**src/rtl/code_lock_sender_pkg.sv**
```systemverilog
// Shared definitions for the code-lock sender: FSM state encoding,
// the attempt counter width and the default code width shared with the lock.
package code_lock_pkg;

  localparam int ATTEMPT_W  = 8;
  localparam int CODE_W_DEF = 3;

  typedef enum logic [2:0] {
    ST_IDLE    = 3'd0,
    ST_CLEAR   = 3'd1,
    ST_PRESENT = 3'd2,
    ST_WAIT    = 3'd3,
    ST_REPORT  = 3'd4
  } state_e;

  // Larger of two integers, used to size the shared phase timer.
  function automatic int max_int(input int a, input int b);
    return (a > b) ? a : b;
  endfunction

endpackage

```
**src/rtl/code_lock_sender_if.sv**
```systemverilog
// Bus between an attempt requester / lock macro and the code-lock sender.
// Optional macro CODE_LOCK_SENDER_SCAN_EN adds last_code_o.
//
// Handshake: an attempt is accepted on the rising clock edge where
// start_i=1 and ready_o=1; code_i is sampled on that same edge. start_i
// seen while ready_o=0 is dropped, never queued. done_o pulses for one
// cycle when the attempt ends; pass_o is valid from that cycle and stays
// stable until the next accepted start.
interface code_lock_sender_if
  import code_lock_pkg::*;
#(
  parameter int CODE_W = CODE_W_DEF
);
  logic                 start_i;
  logic [CODE_W-1:0]    code_i;
  logic                 ready_o;
  logic                 clear_o;
  logic [CODE_W-1:0]    code_o;
  logic                 unlocked_i;
  logic                 done_o;
  logic                 pass_o;
  logic [ATTEMPT_W-1:0] attempts_o;
`ifdef CODE_LOCK_SENDER_SCAN_EN
  logic [CODE_W-1:0]    last_code_o;

  modport slave (
    input  start_i, code_i, unlocked_i,
    output ready_o, clear_o, code_o, done_o, pass_o, attempts_o, last_code_o
  );
  modport master (
    output start_i, code_i, unlocked_i,
    input  ready_o, clear_o, code_o, done_o, pass_o, attempts_o, last_code_o
  );
`else
  modport slave (
    input  start_i, code_i, unlocked_i,
    output ready_o, clear_o, code_o, done_o, pass_o, attempts_o
  );
  modport master (
    output start_i, code_i, unlocked_i,
    input  ready_o, clear_o, code_o, done_o, pass_o, attempts_o
  );
`endif
endinterface

```
**src/rtl/code_lock_sender_timer.sv**
```systemverilog
// Loadable up-counter with a terminal-count flag; reused for the
// code-hold phase and the response window of the code-lock sender.
module code_lock_timer #(
  parameter int W = 5
) (
  input  logic         clk,
  input  logic         rst,
  input  logic         load_i,
  input  logic         en_i,
  input  logic [W-1:0] term_i,
  output logic         tc_o
);

  logic [W-1:0] count_q;

  // Load to zero has priority over counting.
  always_ff @(posedge clk) begin
    if (rst)         count_q <= '0;
    else if (load_i) count_q <= '0;
    else if (en_i)   count_q <= count_q + 1'b1;
  end

  assign tc_o = (count_q == term_i);

endmodule

```
**src/rtl/code_lock_sender.sv**
```systemverilog
// Code-lock sender: clears the lock, presents a code for HOLD_CYC cycles,
// then waits up to TIMEOUT_CYC cycles for the unlocked status.
// Optional macro CODE_LOCK_SENDER_SCAN_EN: on a fail, try the next code
// (mod 2^CODE_W) until a pass or every code has been tried.
module code_lock_sender
  import code_lock_pkg::*;
#(
  parameter int CODE_W      = CODE_W_DEF,
  parameter int HOLD_CYC    = 4,
  parameter int TIMEOUT_CYC = 16
) (
  input  logic                 clk,
  input  logic                 rst,
  code_lock_sender_if.slave    bus,
  output state_e               state_o
);

  localparam int TMR_W = $clog2(max_int(HOLD_CYC, TIMEOUT_CYC) + 1);
  localparam logic [TMR_W-1:0] HOLD_TERM = TMR_W'(HOLD_CYC - 1);
  localparam logic [TMR_W-1:0] WAIT_TERM = TMR_W'(TIMEOUT_CYC - 1);

  state_e               state_q;
  logic                 ready_q;
  logic                 clear_q;
  logic [CODE_W-1:0]    code_out_q;
  logic [CODE_W-1:0]    code_q;
  logic                 done_q;
  logic                 pass_q;
  logic [ATTEMPT_W-1:0] attempts_q;
`ifdef CODE_LOCK_SENDER_SCAN_EN
  logic [CODE_W-1:0]    tries_q;
  logic [CODE_W-1:0]    last_q;
`endif

  logic             tmr_load_d;
  logic             tmr_en_d;
  logic [TMR_W-1:0] tmr_term_d;
  logic             tmr_tc;

  // Timer control: held at zero outside the timed phases, reloaded when
  // the hold phase ends so the response window starts from zero.
  always_comb begin
    tmr_load_d = 1'b0;
    tmr_en_d   = 1'b0;
    tmr_term_d = WAIT_TERM;
    case (state_q)
      ST_IDLE, ST_CLEAR: tmr_load_d = 1'b1;
      ST_PRESENT: begin
        tmr_term_d = HOLD_TERM;
        tmr_en_d   = 1'b1;
        tmr_load_d = tmr_tc;
      end
      ST_WAIT: tmr_en_d = 1'b1;
      default: ;
    endcase
  end

  code_lock_timer #(.W(TMR_W)) u_timer (
    .clk    (clk),
    .rst    (rst),
    .load_i (tmr_load_d),
    .en_i   (tmr_en_d),
    .term_i (tmr_term_d),
    .tc_o   (tmr_tc)
  );

  // Attempt sequencer; every output is a register updated alongside the state.
  always_ff @(posedge clk) begin
    if (rst) begin
      state_q    <= ST_IDLE;
      ready_q    <= 1'b1;
      clear_q    <= 1'b0;
      code_out_q <= '0;
      code_q     <= '0;
      done_q     <= 1'b0;
      pass_q     <= 1'b0;
      attempts_q <= '0;
`ifdef CODE_LOCK_SENDER_SCAN_EN
      tries_q    <= '0;
      last_q     <= '0;
`endif
    end else begin
      clear_q <= 1'b0;
      done_q  <= 1'b0;
      case (state_q)
        ST_IDLE: begin
          if (bus.start_i) begin
            code_q     <= bus.code_i;
            pass_q     <= 1'b0;
            ready_q    <= 1'b0;
            clear_q    <= 1'b1;
            code_out_q <= '0;
            state_q    <= ST_CLEAR;
`ifdef CODE_LOCK_SENDER_SCAN_EN
            tries_q    <= '0;
`endif
          end
        end
        ST_CLEAR: begin
          code_out_q <= code_q;
          state_q    <= ST_PRESENT;
        end
        // unlocked_i is stale while the lock is still settling on the code.
        ST_PRESENT: begin
          if (tmr_tc) state_q <= ST_WAIT;
        end
        // A late unlock in the last window cycle still counts as a pass.
        ST_WAIT: begin
          if (bus.unlocked_i || tmr_tc) begin
            if (attempts_q != '1) attempts_q <= attempts_q + 1'b1;
`ifdef CODE_LOCK_SENDER_SCAN_EN
            last_q <= code_q;
            if (bus.unlocked_i || (tries_q == '1)) begin
              pass_q  <= bus.unlocked_i;
              done_q  <= 1'b1;
              state_q <= ST_REPORT;
            end else begin
              code_q     <= code_q + 1'b1;
              tries_q    <= tries_q + 1'b1;
              clear_q    <= 1'b1;
              code_out_q <= '0;
              state_q    <= ST_CLEAR;
            end
`else
            pass_q  <= bus.unlocked_i;
            done_q  <= 1'b1;
            state_q <= ST_REPORT;
`endif
          end
        end
        ST_REPORT: begin
          code_out_q <= '0;
          ready_q    <= 1'b1;
          state_q    <= ST_IDLE;
        end
        default: state_q <= ST_IDLE;
      endcase
    end
  end

  assign bus.ready_o    = ready_q;
  assign bus.clear_o    = clear_q;
  assign bus.code_o     = code_out_q;
  assign bus.done_o     = done_q;
  assign bus.pass_o     = pass_q;
  assign bus.attempts_o = attempts_q;
`ifdef CODE_LOCK_SENDER_SCAN_EN
  assign bus.last_code_o = last_q;
`endif
  assign state_o = state_q;

endmodule

```
**src/flat_wrapper.sv**
```systemverilog
// flat-port wrapper written by rule: the top's interface ports become plain ports
module code_lock_sender_flat import code_lock_pkg::*;
#(
  parameter int CODE_W      = CODE_W_DEF,
  parameter int HOLD_CYC    = 4,
  parameter int TIMEOUT_CYC = 16
)
  (clk, rst, state_o, bus_start_i, bus_code_i, bus_unlocked_i, bus_ready_o, bus_clear_o, bus_code_o, bus_done_o, bus_pass_o, bus_attempts_o);
  code_lock_sender_if #(.CODE_W(CODE_W)) bus_i ();
  input  logic clk;
  input  logic rst;
  output state_e state_o;
  input wire logic [$bits(bus_i.start_i)-1:0] bus_start_i;
  input wire logic [$bits(bus_i.code_i)-1:0] bus_code_i;
  input wire logic [$bits(bus_i.unlocked_i)-1:0] bus_unlocked_i;
  output wire logic [$bits(bus_i.ready_o)-1:0] bus_ready_o;
  output wire logic [$bits(bus_i.clear_o)-1:0] bus_clear_o;
  output wire logic [$bits(bus_i.code_o)-1:0] bus_code_o;
  output wire logic [$bits(bus_i.done_o)-1:0] bus_done_o;
  output wire logic [$bits(bus_i.pass_o)-1:0] bus_pass_o;
  output wire logic [$bits(bus_i.attempts_o)-1:0] bus_attempts_o;
  assign bus_i.start_i = bus_start_i;
  assign bus_i.code_i = bus_code_i;
  assign bus_i.unlocked_i = bus_unlocked_i;
  assign bus_ready_o = bus_i.ready_o;
  assign bus_clear_o = bus_i.clear_o;
  assign bus_code_o = bus_i.code_o;
  assign bus_done_o = bus_i.done_o;
  assign bus_pass_o = bus_i.pass_o;
  assign bus_attempts_o = bus_i.attempts_o;
  code_lock_sender #(.CODE_W(CODE_W), .HOLD_CYC(HOLD_CYC), .TIMEOUT_CYC(TIMEOUT_CYC)) u_core (.clk(clk), .rst(rst), .bus(bus_i), .state_o(state_o));
endmodule
```
**config.mk**
```make
export PLATFORM = asap7
export DESIGN_NAME = code_lock_sender_flat
export DESIGN_NICKNAME = d
export VERILOG_FILES = /design/src/rtl/code_lock_sender_pkg.sv /design/src/rtl/code_lock_sender_if.sv /design/src/rtl/code_lock_sender_timer.sv /design/src/rtl/code_lock_sender.sv /design/src/flat_wrapper.sv
export SDC_FILE = /design/constraint.sdc
export NUM_CORES = 1
export LEC_CHECK = 0
export BUFFER_PORTS_ARGS = -buffer_cell BUFx2_ASAP7_75t_R
export CAP_MARGIN = 20
export CORE_MARGIN = 1
export CORE_UTILIZATION = 50
export CORNER = BC
export DETAILED_ROUTE_END_ITERATION = 10
export PLACE_DENSITY = 0.74
export SYNTH_ARGS = -nofsm -noshare
export SYNTH_HDL_FRONTEND = slang
export SYNTH_HIERARCHICAL = 1
export SYNTH_MINIMUM_KEEP_SIZE = 0
export SYNTH_SLANG_ARGS = --single-unit
```
**constraint.sdc**
```tcl
# times in ps, capacitances in fF
create_clock -name clk -period 390 [get_ports clk]
set_clock_uncertainty 10 [all_clocks]
set_input_delay 39 -clock clk [delete_from_list [all_inputs] [get_ports clk]]
set_output_delay 39 -clock clk [all_outputs]
set_load 2 [all_outputs]
```
==> results.toml, run 1 <==
[finish]
drive_gt1_share_pct = 36.7
fin_util_pct = 60.6
syn2layout_area_growth_pct = 14.6
nets = 185
antenna_cells = 0
instances_no_fill = 221
nFillCells = 210
fin_area_sq_um = 22.4

[yosys]
ys_seq_area_share_pct = 38.9
synth_cell_types = 30
async_reset_ff_share_pct = 0
yosysWarnings = 34
syn_area_per_cell_sq_um = 0.127
syn-instance-count = 154
ys.flop_type = "DFFHQNx1"
netlist.area_leader.share_pct = 38.9
synth_area_leader_cell = "DFFHQNx1"
ys_ff_latch = 26
syn_area_sq_um = 19.5
synth.area.top_cells = "DFFHQNx1 39%, XOR2x2 5.8%, INVx1 5.4%, OA211x2 4.8%, OA21x2 3.7%"

[sta]
hold_violations = 0
setup-tns-final_ps = 0
finalMaxSlewViolations = 0
fin_crit_ps = 327
slew_headroom_pct = 73.7
period_share_pct = 83.9
hold-worst-slack_ps = 1.33
rsz0062_at_grt = "false"
setup_viol = 0
worst_slack_ps = 62.9
worst_pin_slew_ps = 84.3
fmax_ghz = 3.06

[hold_path]
min_from = "rst"
hold_path_depth = 2
hold_path.class = "in -> reg"
min_to = "u_core/bus.attempts_o[7]$_SDFFE_PP0P_"

[power_and_ir_drop]
pwr-share-seq_pct = 55.0
sw_frac_of_total_pct = 28.6
pwr-share-comb_pct = 22.2
power_density_mw_per_mm2 = 9200
p_sw_uw = 58.9
power_frac_clock_pct = 22.8
power_uw = 206
p_int_uw = 147
vdd_ir_drop_max_mv = 2.15
p_leak_nw = 13.4

[clock_network]
post-cts-setup-buffer-count = 0
cts.sinks = 26
cts_tree = "built"
cts_root_buffer = "BUFx2"
ctsLongestPathBuffers = 2
ctsResizeCount = 0
h-tree-depth = 1
clk_transition_reported_paths_ps = 32
cts_made_buffers = 3
postCtsHoldBufs = 0
insertion_delay_ps = 37

[drt]
viasPerCell = 6.18
wirelength_um = 310
drt_iter0_markers = 17
wl_per_cell_um = 1.40
postRouteAntennaNets = 0
firstDrtPassIters = 2
vias = 1366
drcViolationCount = 0

[critical_path]
worstPathRequired_ps = 416
worstPathArrival_ps = 353
cp_slowest_cell = "DFFHQNx1"
startpoint_type = "flip-flop"
critical-path-top-delay-family = "simple AND/OR/NAND/NOR gates"
r2r-end = "u_core/bus.attempts_o[5]$_SDFFE_PP0P_"
r2r_start = "u_core/state_o[2]$_SDFFE_PP0P_"
cp_num_buf_inv = 1
crit_chain = "INVx4 > OR3x1 > XOR2x2 > AND5x1 > NOR2x1 > OR4x1 > OR5x1 > OA211x2"
worst-r2r-cell-count = 8
cp_max_fo = 14
criticalPathCategory = "reg -> reg"
rrSetupSlack_ps = 63
crit_path_end_kind = "flip-flop"
cpPeakStageDelay_ps = 76

[place]
place_area_sq_um = 22.0
dp.cells = 217
dpl.hpwl_um = 238
portBuffers = 24
dpl_worst_slack_ps = 61.7
place_congestion = 0.477

[floorplan]
pin_count = 25
core_sq_um = 36.9
die_w_um = 8.25
row_count = 22
die-area_sq_um = 68.0
die_h_um = 8.25
start_util_pct = 52.9

[global_route]
grt_max_degree = 19
grt_pass1_wl_um = 532
grt.total_usage_pct = 5.98
grt_remaining_overflow = 0
grt_pass1_vias = 1271

[run]
cap_violations = 0

[status]
status = "complete, no violations"
-- worst max path at each step --
stage	startpoint	end	slack (ps)	cells after the start
2_1_floorplan	u_core/state_o[1]$_SDFFE_PP0P_	u_core/bus.attempts_o[5]$_SDFFE_PP0P_	95	9
3_3_place_gp	u_core/state_o[2]$_SDFFE_PP0P_	u_core/bus.attempts_o[5]$_SDFFE_PP0P_	68	8
3_5_place_dp	u_core/state_o[2]$_SDFFE_PP0P_	u_core/bus.attempts_o[5]$_SDFFE_PP0P_	62	8
4_1_cts	u_core/state_o[2]$_SDFFE_PP0P_	u_core/bus.attempts_o[5]$_SDFFE_PP0P_	65	8
5_1_grt	u_core/state_o[2]$_SDFFE_PP0P_	u_core/bus.attempts_o[5]$_SDFFE_PP0P_	53	8
6_report	u_core/state_o[2]$_SDFFE_PP0P_	u_core/bus.attempts_o[5]$_SDFFE_PP0P_	63	8
-- registers in the layout, summed over array words and instances (netlist names) --
| name | count |
|---|---|
| u_core/bus.attempts_o | 8 |
| u_core/bus.clear_o | 1 |
| u_core/bus.code_o | 3 |
| u_core/bus.done_o | 1 |
| u_core/bus.pass_o | 1 |
| u_core/bus.ready_o | 1 |
| u_core/code_q | 3 |
| u_core/state_o | 3 |
| u_core/u_timer/count_q | 5 |
-- logic make-up after synthesis --
kind of cell	count (synthesis)	share of synthesized area (%)
AND/OR/NAND/NOR	55	27.0
buffers and inverters	33	9.49
AO/OA/AOI/OAI	31	18.5
flip-flops	26	38.9
XOR/XNOR	7	5.75
other	2	0.448
-- Yosys cell counts, types with 2 or more instances --
library cell / number
BUFx2: 5
OAI22x1: 3
DFFHQNx1: 26
OAI21x1: 6
NAND2x1: 7
OA211x2: 8
INVx1: 24
OR2x2: 4
OR5x1: 3
NOR2x1: 5
OR4x1: 7
AO21x1: 3
XOR2x2: 7
OA21x2: 7
AND5x1: 4
BUFx6f: 2
AND3x1: 7
OR3x1: 8
AND2x2: 7
-- power by group through the flow --
stage	clock [mW]	sequential [mW]	combinational (mW)
floorplan	0	0.116	0.0391
global placement	0	0.117	0.0453
detailed placement	0	0.117	0.0455
CTS	0.0479	0.113	0.0457
global route	0.0509	0.114	0.0479
finish	0.0468	0.113	0.0457
-- layout make-up --
type                    instances  area (sq um)  share of cell area [%]
multi-input cells              93          9.99                    44.7
flip-flops and latches         26          7.58                    33.9
repair buffers                 25          1.84                    8.22
well taps                      44          1.28                    5.74
inverters                      26          1.20                    5.35
clock buffers                   4         0.335                    1.50
tie cells                       3         0.131                   0.587
-- layer usage --
metal	routed length (um)	share of wire, %	up-vias	GRT usage (%)
M4	21	6.8	16	2.03
M2	118	38	726	13.4
M6	0	0	0	0
M3	159	51	55	11.7
M1	-	-	569	-
M7	0	0	-	0
M5	10	3.2	0	2.06
-- cells in the final DEF (no fill, tap or decap) --
master | netlist | routed
AND2x2 | 7 | 7
AND2x4 | 1 | 1
AND3x1 | 7 | 7
AND4x1 | 1 | 1
AND5x1 | 4 | 4
AO21x1 | 3 | 3
AO221x1 | 1 | 1
AO32x1 | 1 | 1
AOI211x1 | 1 | 1
AOI21x1 | 1 | 1
BUFx2 | 5 | 27
BUFx3 | 0 | 1
BUFx4f | 0 | 1
DFFHQNx1 | 26 | 26
INVx1 | 24 | 24
INVx2 | 1 | 1
INVx4 | 1 | 1
NAND2x1 | 7 | 7
NOR2x1 | 5 | 5
NOR3x1 | 1 | 1
OA211x2 | 8 | 8
OA21x2 | 7 | 7
OAI21x1 | 6 | 6
OAI22x1 | 3 | 3
OR2x2 | 4 | 4
OR3x1 | 8 | 8
OR4x1 | 7 | 7
OR5x1 | 3 | 3
TIEHIx1 | 1 | 2
TIELOx1 | 1 | 1
XOR2x2 | 7 | 7
(Power assumes the default switching activity.)
==> run 2: changes to the inputs <==
==> constraint.sdc (replaced) <==
# times in ps, capacitances in fF
create_clock -name clk -period 326 [get_ports clk]
set_clock_uncertainty 10 [all_clocks]
set_input_delay 32.6 -clock clk [delete_from_list [all_inputs] [get_ports clk]]
set_output_delay 32.6 -clock clk [all_outputs]
set_load 2 [all_outputs]
==> results.toml, run 2 (synthesis gave the netlist of run 1 again) <==
[drt]
firstDrtPassIters = 2
postRouteAntennaNets = 0
drt_iter0_markers = 8
viasPerCell = 6.11
wl_m2_um = 129
wl_per_cell_um = 1.49
m3WireLength_um = 168
wl_m4_um = 19
vias = 1368
drcViolationCount = 0
wirelength_um = 334

[power_and_ir_drop]
sw_frac_of_total_pct = 29.2
vdd_ir_drop_max_mv = 2.71
power_uw = 239
p_leak_nw = 13.7
power_frac_clock_pct = 19.8
p_int_uw = 169
pwr-share-seq_pct = 55.5
p_sw_uw = 69.9
pwr-share-comb_pct = 24.7
power_density_mw_per_mm2 = 10600

[place]
dpl_worst_slack_ps = 34.8
portBuffers = 24
place_congestion = 0.487
dpl.hpwl_um = 258

[sta]
rsz0062_at_grt = "false"
slew_headroom_pct = 74.3
finalMaxSlewViolations = 0
setup-tns-final_ps = 0
fmax_ghz = 3.45
worst_slack_ps = 35.9
setup_viol = 0
period_share_pct = 89.0
fin_crit_ps = 290
worst_pin_slew_ps = 82.3
hold_violations = 0

[floorplan]
pin_count = 25
core_sq_um = 36.9
die_w_um = 8.25
die_h_um = 8.25
row_count = 22
start_util_pct = 52.9
die-area_sq_um = 68.0

[finish]
syn2layout_area_growth_pct = 15.7
drive_gt1_share_pct = 37.8
final_common_cell = "BUFx2"
largest_register_ffs = 8
nets = 189
fin_util_pct = 61.2
antenna_cells = 0
final_cell_mix = "28 x BUFx2, 26 x DFFHQNx1, 24 x INVx1"

[critical_path]
cp_slowest_cell = "OR4x1"
worst-r2r-cell-count = 8
worstPathRequired_ps = 352
cp_max_fo = 7
critical-path-top-delay-family = "simple AND/OR/NAND/NOR gates"
path_depth = 8
startpoint_type = "flip-flop"
cp_num_buf_inv = 1
crit_chain = "INVx1 > OR3x1 > XOR2x2 > AND5x1 > NOR2x1 > OR4x1 > OR5x1 > OA211x2"
worstPathArrival_ps = 316
criticalPathCategory = "reg -> reg"
crit_path_end_kind = "flip-flop"
cpPeakStageDelay_ps = 45

[global_route]
grt_pass1_wl_um = 580
grt.total_usage_pct = 6.57
grt_pass1_vias = 1376
grt_remaining_overflow = 0
grt_max_degree = 19

[clock_network]
ctsLongestPathBuffers = 2
h-tree-depth = 1
cts_tree = "built"
clk_transition_reported_paths_ps = 30
cts.sinks = 26
cts_root_buffer = "BUFx2"
insertion_delay_ps = 36
post-cts-setup-buffer-count = 0
cts_made_buffers = 3

[hold_path]
hold_path.class = "in -> reg"
hold_path_depth = 2

[status]
status = "complete, no violations"

[run]
cap_violations = 0
-- run 2: area by class of cell --
type | instances | area (sq um)
Clock buffer | 3 | 0.219
Fill cell | 232 | 14.3
Inverter | 26 | 1.20
Multi-Input combinational cell | 93 | 9.99
Sequential cell | 26 | 7.58
Tap cell | 44 | 1.28
Tie cell | 3 | 0.131
Timing Repair Buffer | 29 | 2.17
-- run 2: final timing paths --
| kind | from | endpoint | slack, ps |
|---|---|---|---|
| worst min register to register | u_core/bus.attempts_o[7]$_SDFFE_PP0P_ | u_core/bus.attempts_o[7]$_SDFFE_PP0P_ | 37 |
| worst min-delay path | bus_code_i[0] | u_core/code_q[0]$_SDFFE_PP0P_ | 4 |
| worst max register to register | u_core/state_o[0]$_SDFFE_PP0P_ | u_core/bus.attempts_o[5]$_SDFFE_PP0P_ | 36 |
| worst max-delay path | u_core/state_o[0]$_SDFFE_PP0P_ | u_core/bus.attempts_o[5]$_SDFFE_PP0P_ | 36 |
-- run 2: layer usage --
layer | part of all wire (%) | GRT usage [%]
M2 | 39 | 13.8
M3 | 50 | 13.4
M4 | 5.7 | 2.03
M5 | 4.8 | 2.77
M6 | 0 | 0
M7 | 0 | 0
-- run 2: power by group through the flow --
| stage | Clock (mW) | Combinational [mW] | Sequential [mW] |
|---|---|---|---|
| global placement | 0 | 0.0576 | 0.138 |
| finish | 0.0474 | 0.0591 | 0.133 |
| floorplan | 0 | 0.0468 | 0.138 |
| CTS | 0.0483 | 0.0589 | 0.133 |
| detailed placement | 0 | 0.0583 | 0.138 |
| global route | 0.0498 | 0.0617 | 0.133 |
-- run 2: timing repair --
item                      CTS  global route
hold endpoints to repair    2             0
hold buffers                1             0
resized for setup           0             0
-- run 2: per-stage QoR --
stage          hold WS [ps]  instances  cell area, sq um
2_1_floorplan          17.3        155              19.6
3_3_place_gp           34.5        220              22.3
3_5_place_dp           35.5        220              22.3
4_1_cts                3.43        224              22.6
5_1_grt                3.07        224              22.6
6_report               3.86        224              22.6
==> run 3: changes to the inputs <==
--- a/config.mk
+++ b/config.mk
@@ -11,9 +11,7 @@
 export CORE_UTILIZATION = 50
 export CORNER = BC
 export DETAILED_ROUTE_END_ITERATION = 10
-export PLACE_DENSITY = 0.74
+export PLACE_DENSITY = 0.75
 export SYNTH_ARGS = -nofsm -noshare
 export SYNTH_HDL_FRONTEND = slang
-export SYNTH_HIERARCHICAL = 1
-export SYNTH_MINIMUM_KEEP_SIZE = 0
 export SYNTH_SLANG_ARGS = --single-unit
==> results.toml, run 3 <==
[status]
status = "complete, no violations"

[yosys]
syn-instance-count = 144
syn_area_sq_um = 18.7
syn_nets = 151
yosysWarnings = 1
ys_ff_latch = 26
async_reset_ff_share_pct = 0
netlist.area_leader.share_pct = 40.6
yosysMostFrequentCell = "DFFHQNx1"
synthTopCellsByCount = "26 x DFFHQNx1, 22 x INVx1, 11 x NAND2x1"
ys.flop_type = "DFFHQNx1"
ys_seq_area_share_pct = 40.6
synth.area.top_cells = "DFFHQNx1 41%, INVx1 5.2%, NAND2x1 5.2%, OA21x2 4.9%, AND3x1 4.7%"
synth_area_leader_cell = "DFFHQNx1"
syn_area_per_cell_sq_um = 0.130
synth_cell_types = 32

[critical_path]
cpPeakStageDelay_ps = 67
worst-r2r-cell-count = 5
crit_chain = "INVx4 > NAND2x1 > AOI211x1 > AND4x1 > OA21x2"
criticalPathCategory = "reg -> reg"
cp_num_buf_inv = 1
critical-path-top-delay-family = "flip-flops"
cp_max_fo = 10
startpoint_type = "flip-flop"
cp_slowest_cell = "DFFHQNx1"
rrSetupSlack_ps = 116
worstPathArrival_ps = 229
path_depth = 5
crit_path_end_kind = "flip-flop"
worstPathRequired_ps = 345

[drt]
viasPerCell = 6.28
wl_m4_um = 23
wl_per_cell_um = 1.50
wirelength_um = 314
drt_iter0_markers = 61
postRouteAntennaNets = 0
vias = 1318
firstDrtPassIters = 2
wl_m2_um = 122
drcViolationCount = 0
m3WireLength_um = 153

[floorplan]
row_count = 22
die-area_sq_um = 65.8
die_w_um = 8.11
die_h_um = 8.11
pin_count = 25
core_sq_um = 35.9
start_util_pct = 52.0

[sta]
slew_headroom_pct = 72.5
hold-worst-slack_ps = 3.66
fmax_ghz = 4.76
hold_violations = 0
rsz0062_at_grt = "false"
setup_viol = 0
finalMaxSlewViolations = 0
worst_pin_slew_ps = 88.2
fin_crit_ps = 210
setup-tns-final_ps = 0
period_share_pct = 64.4

[finish]
syn2layout_area_growth_pct = 15.1
final_cell_mix = "29 x BUFx2, 26 x DFFHQNx1, 22 x INVx1"
antenna_cells = 0
nets = 175
final_common_cell = "BUFx2"
fin_util_pct = 59.8
largest_register_ffs = 8
nFillCells = 211
drive_gt1_share_pct = 37.3

[clock_network]
h-tree-depth = 1
ctsLongestPathBuffers = 2
clk_transition_reported_paths_ps = 30
cts.sinks = 26
insertion_delay_ps = 37
cts_made_buffers = 3
cts_root_buffer = "BUFx2"
post-cts-setup-buffer-count = 0
cts_tree = "built"

[place]
place_congestion = 0.497
portBuffers = 24
dpl.hpwl_um = 241

[power_and_ir_drop]
vdd_ir_drop_max_mv = 2.75
pwr-share-comb_pct = 22.8
p_sw_uw = 75.7
power_density_mw_per_mm2 = 11500
power_uw = 247
power_frac_clock_pct = 19.3
p_int_uw = 172
sw_frac_of_total_pct = 30.6
pwr-share-seq_pct = 57.9
p_leak_nw = 12.2

[global_route]
grt_remaining_overflow = 0
grt_pass1_vias = 1280
grt_pass1_wl_um = 539
grt_max_degree = 18
grt.total_usage_pct = 6.19

[hold_path]
hold_path.class = "in -> reg"
hold_path_depth = 2

[run]
cap_violations = 0
## run 3: cell count changes after synthesis, moves of 3 or more
| cell | before | now |
|---|---|---|
| OAI21x1 | 6 | 2 |
| XOR2x2 | 7 | 0 |
| AND5x1 | 4 | 1 |
| AOI21x1 | 1 | 4 |
| AND3x1 | 7 | 10 |
| NAND2x1 | 7 | 11 |
| OR4x1 | 7 | 4 |
## run 3: path summary, 6_finish.rpt
check | endpoint | start
worst max register to register | u_core.bus.attempts_o[2]$_SDFFE_PP0P_ | u_core.state_o[1]$_SDFFE_PP0P_
worst max-delay path | u_core.bus.attempts_o[2]$_SDFFE_PP0P_ | u_core.state_o[1]$_SDFFE_PP0P_
worst min register to register | u_core.bus.ready_o$_SDFFE_PP1P_ | u_core.bus.ready_o$_SDFFE_PP1P_
worst min-delay path | u_core.code_q[1]$_SDFFE_PP0P_ | bus_code_i[1]
## run 3: area by class of cell
class | count | area [sq um] | share of cell area [%]
clock buffers | 3 | 0.219 | 1.02
inverters | 25 | 1.18 | 5.50
multi-input cells | 86 | 9.33 | 43.4
flip-flops and latches | 26 | 7.58 | 35.3
well taps | 44 | 1.28 | 5.97
repair buffers | 26 | 1.90 | 8.82
## run 3: cell families after synthesis
| logic type | share of synthesized area (%) |
|---|---|
| compound gates | 22.4 |
| xor+xnor | 0.859 |
| buf+inv | 9.45 |
| flops | 40.6 |
| simple gates | 26.7 |
## run 3: power groups by stage
| stage | sequential, mW | clock [mW] | combinational, mW |
|---|---|---|---|
| 2_1_floorplan | 0.141 | 0 | 0.0542 |
| 3_3_place_gp | 0.148 | 0 | 0.0556 |
| 3_5_place_dp | 0.148 | 0 | 0.0560 |
| 4_1_cts | 0.143 | 0.0483 | 0.0567 |
| 5_1_grt | 0.144 | 0.0510 | 0.0593 |
| 6_report | 0.143 | 0.0476 | 0.0565 |
## run 3: worst reg2reg max path: stages, from the launching register on
cell and delay [ps]:
DFFHQNx1 67, INVx4 19, NAND2x1 16, AOI211x1 44, AND4x1 31, OA21x2 16
## run 3: per-stage QoR
step	cells	area (sq um)	setup WS (ps)
after floorplan	144	18.7	136
after global placement	205	21.1	119
final	210	21.5	116
after CTS	210	21.5	117
after detailed placement	205	21.1	117
after global routing	210	21.5	108
## run 3: timing repair
item / 4_1_cts / 5_1_grt
hold buffers: 2 / 0
gates resized for setup: 0 / 0
endpoints found under the hold margin: 5 / 0
## run 3: routing by layer
layer	part of all wire, %	track usage, %	vias to the layer above
M1	-	-	537
M2	39	13.7	702
M3	49	12.0	62
M4	7.3	2.00	17
M5	4.8	2.62	0
M6	0	0	0
M7	0	0	-
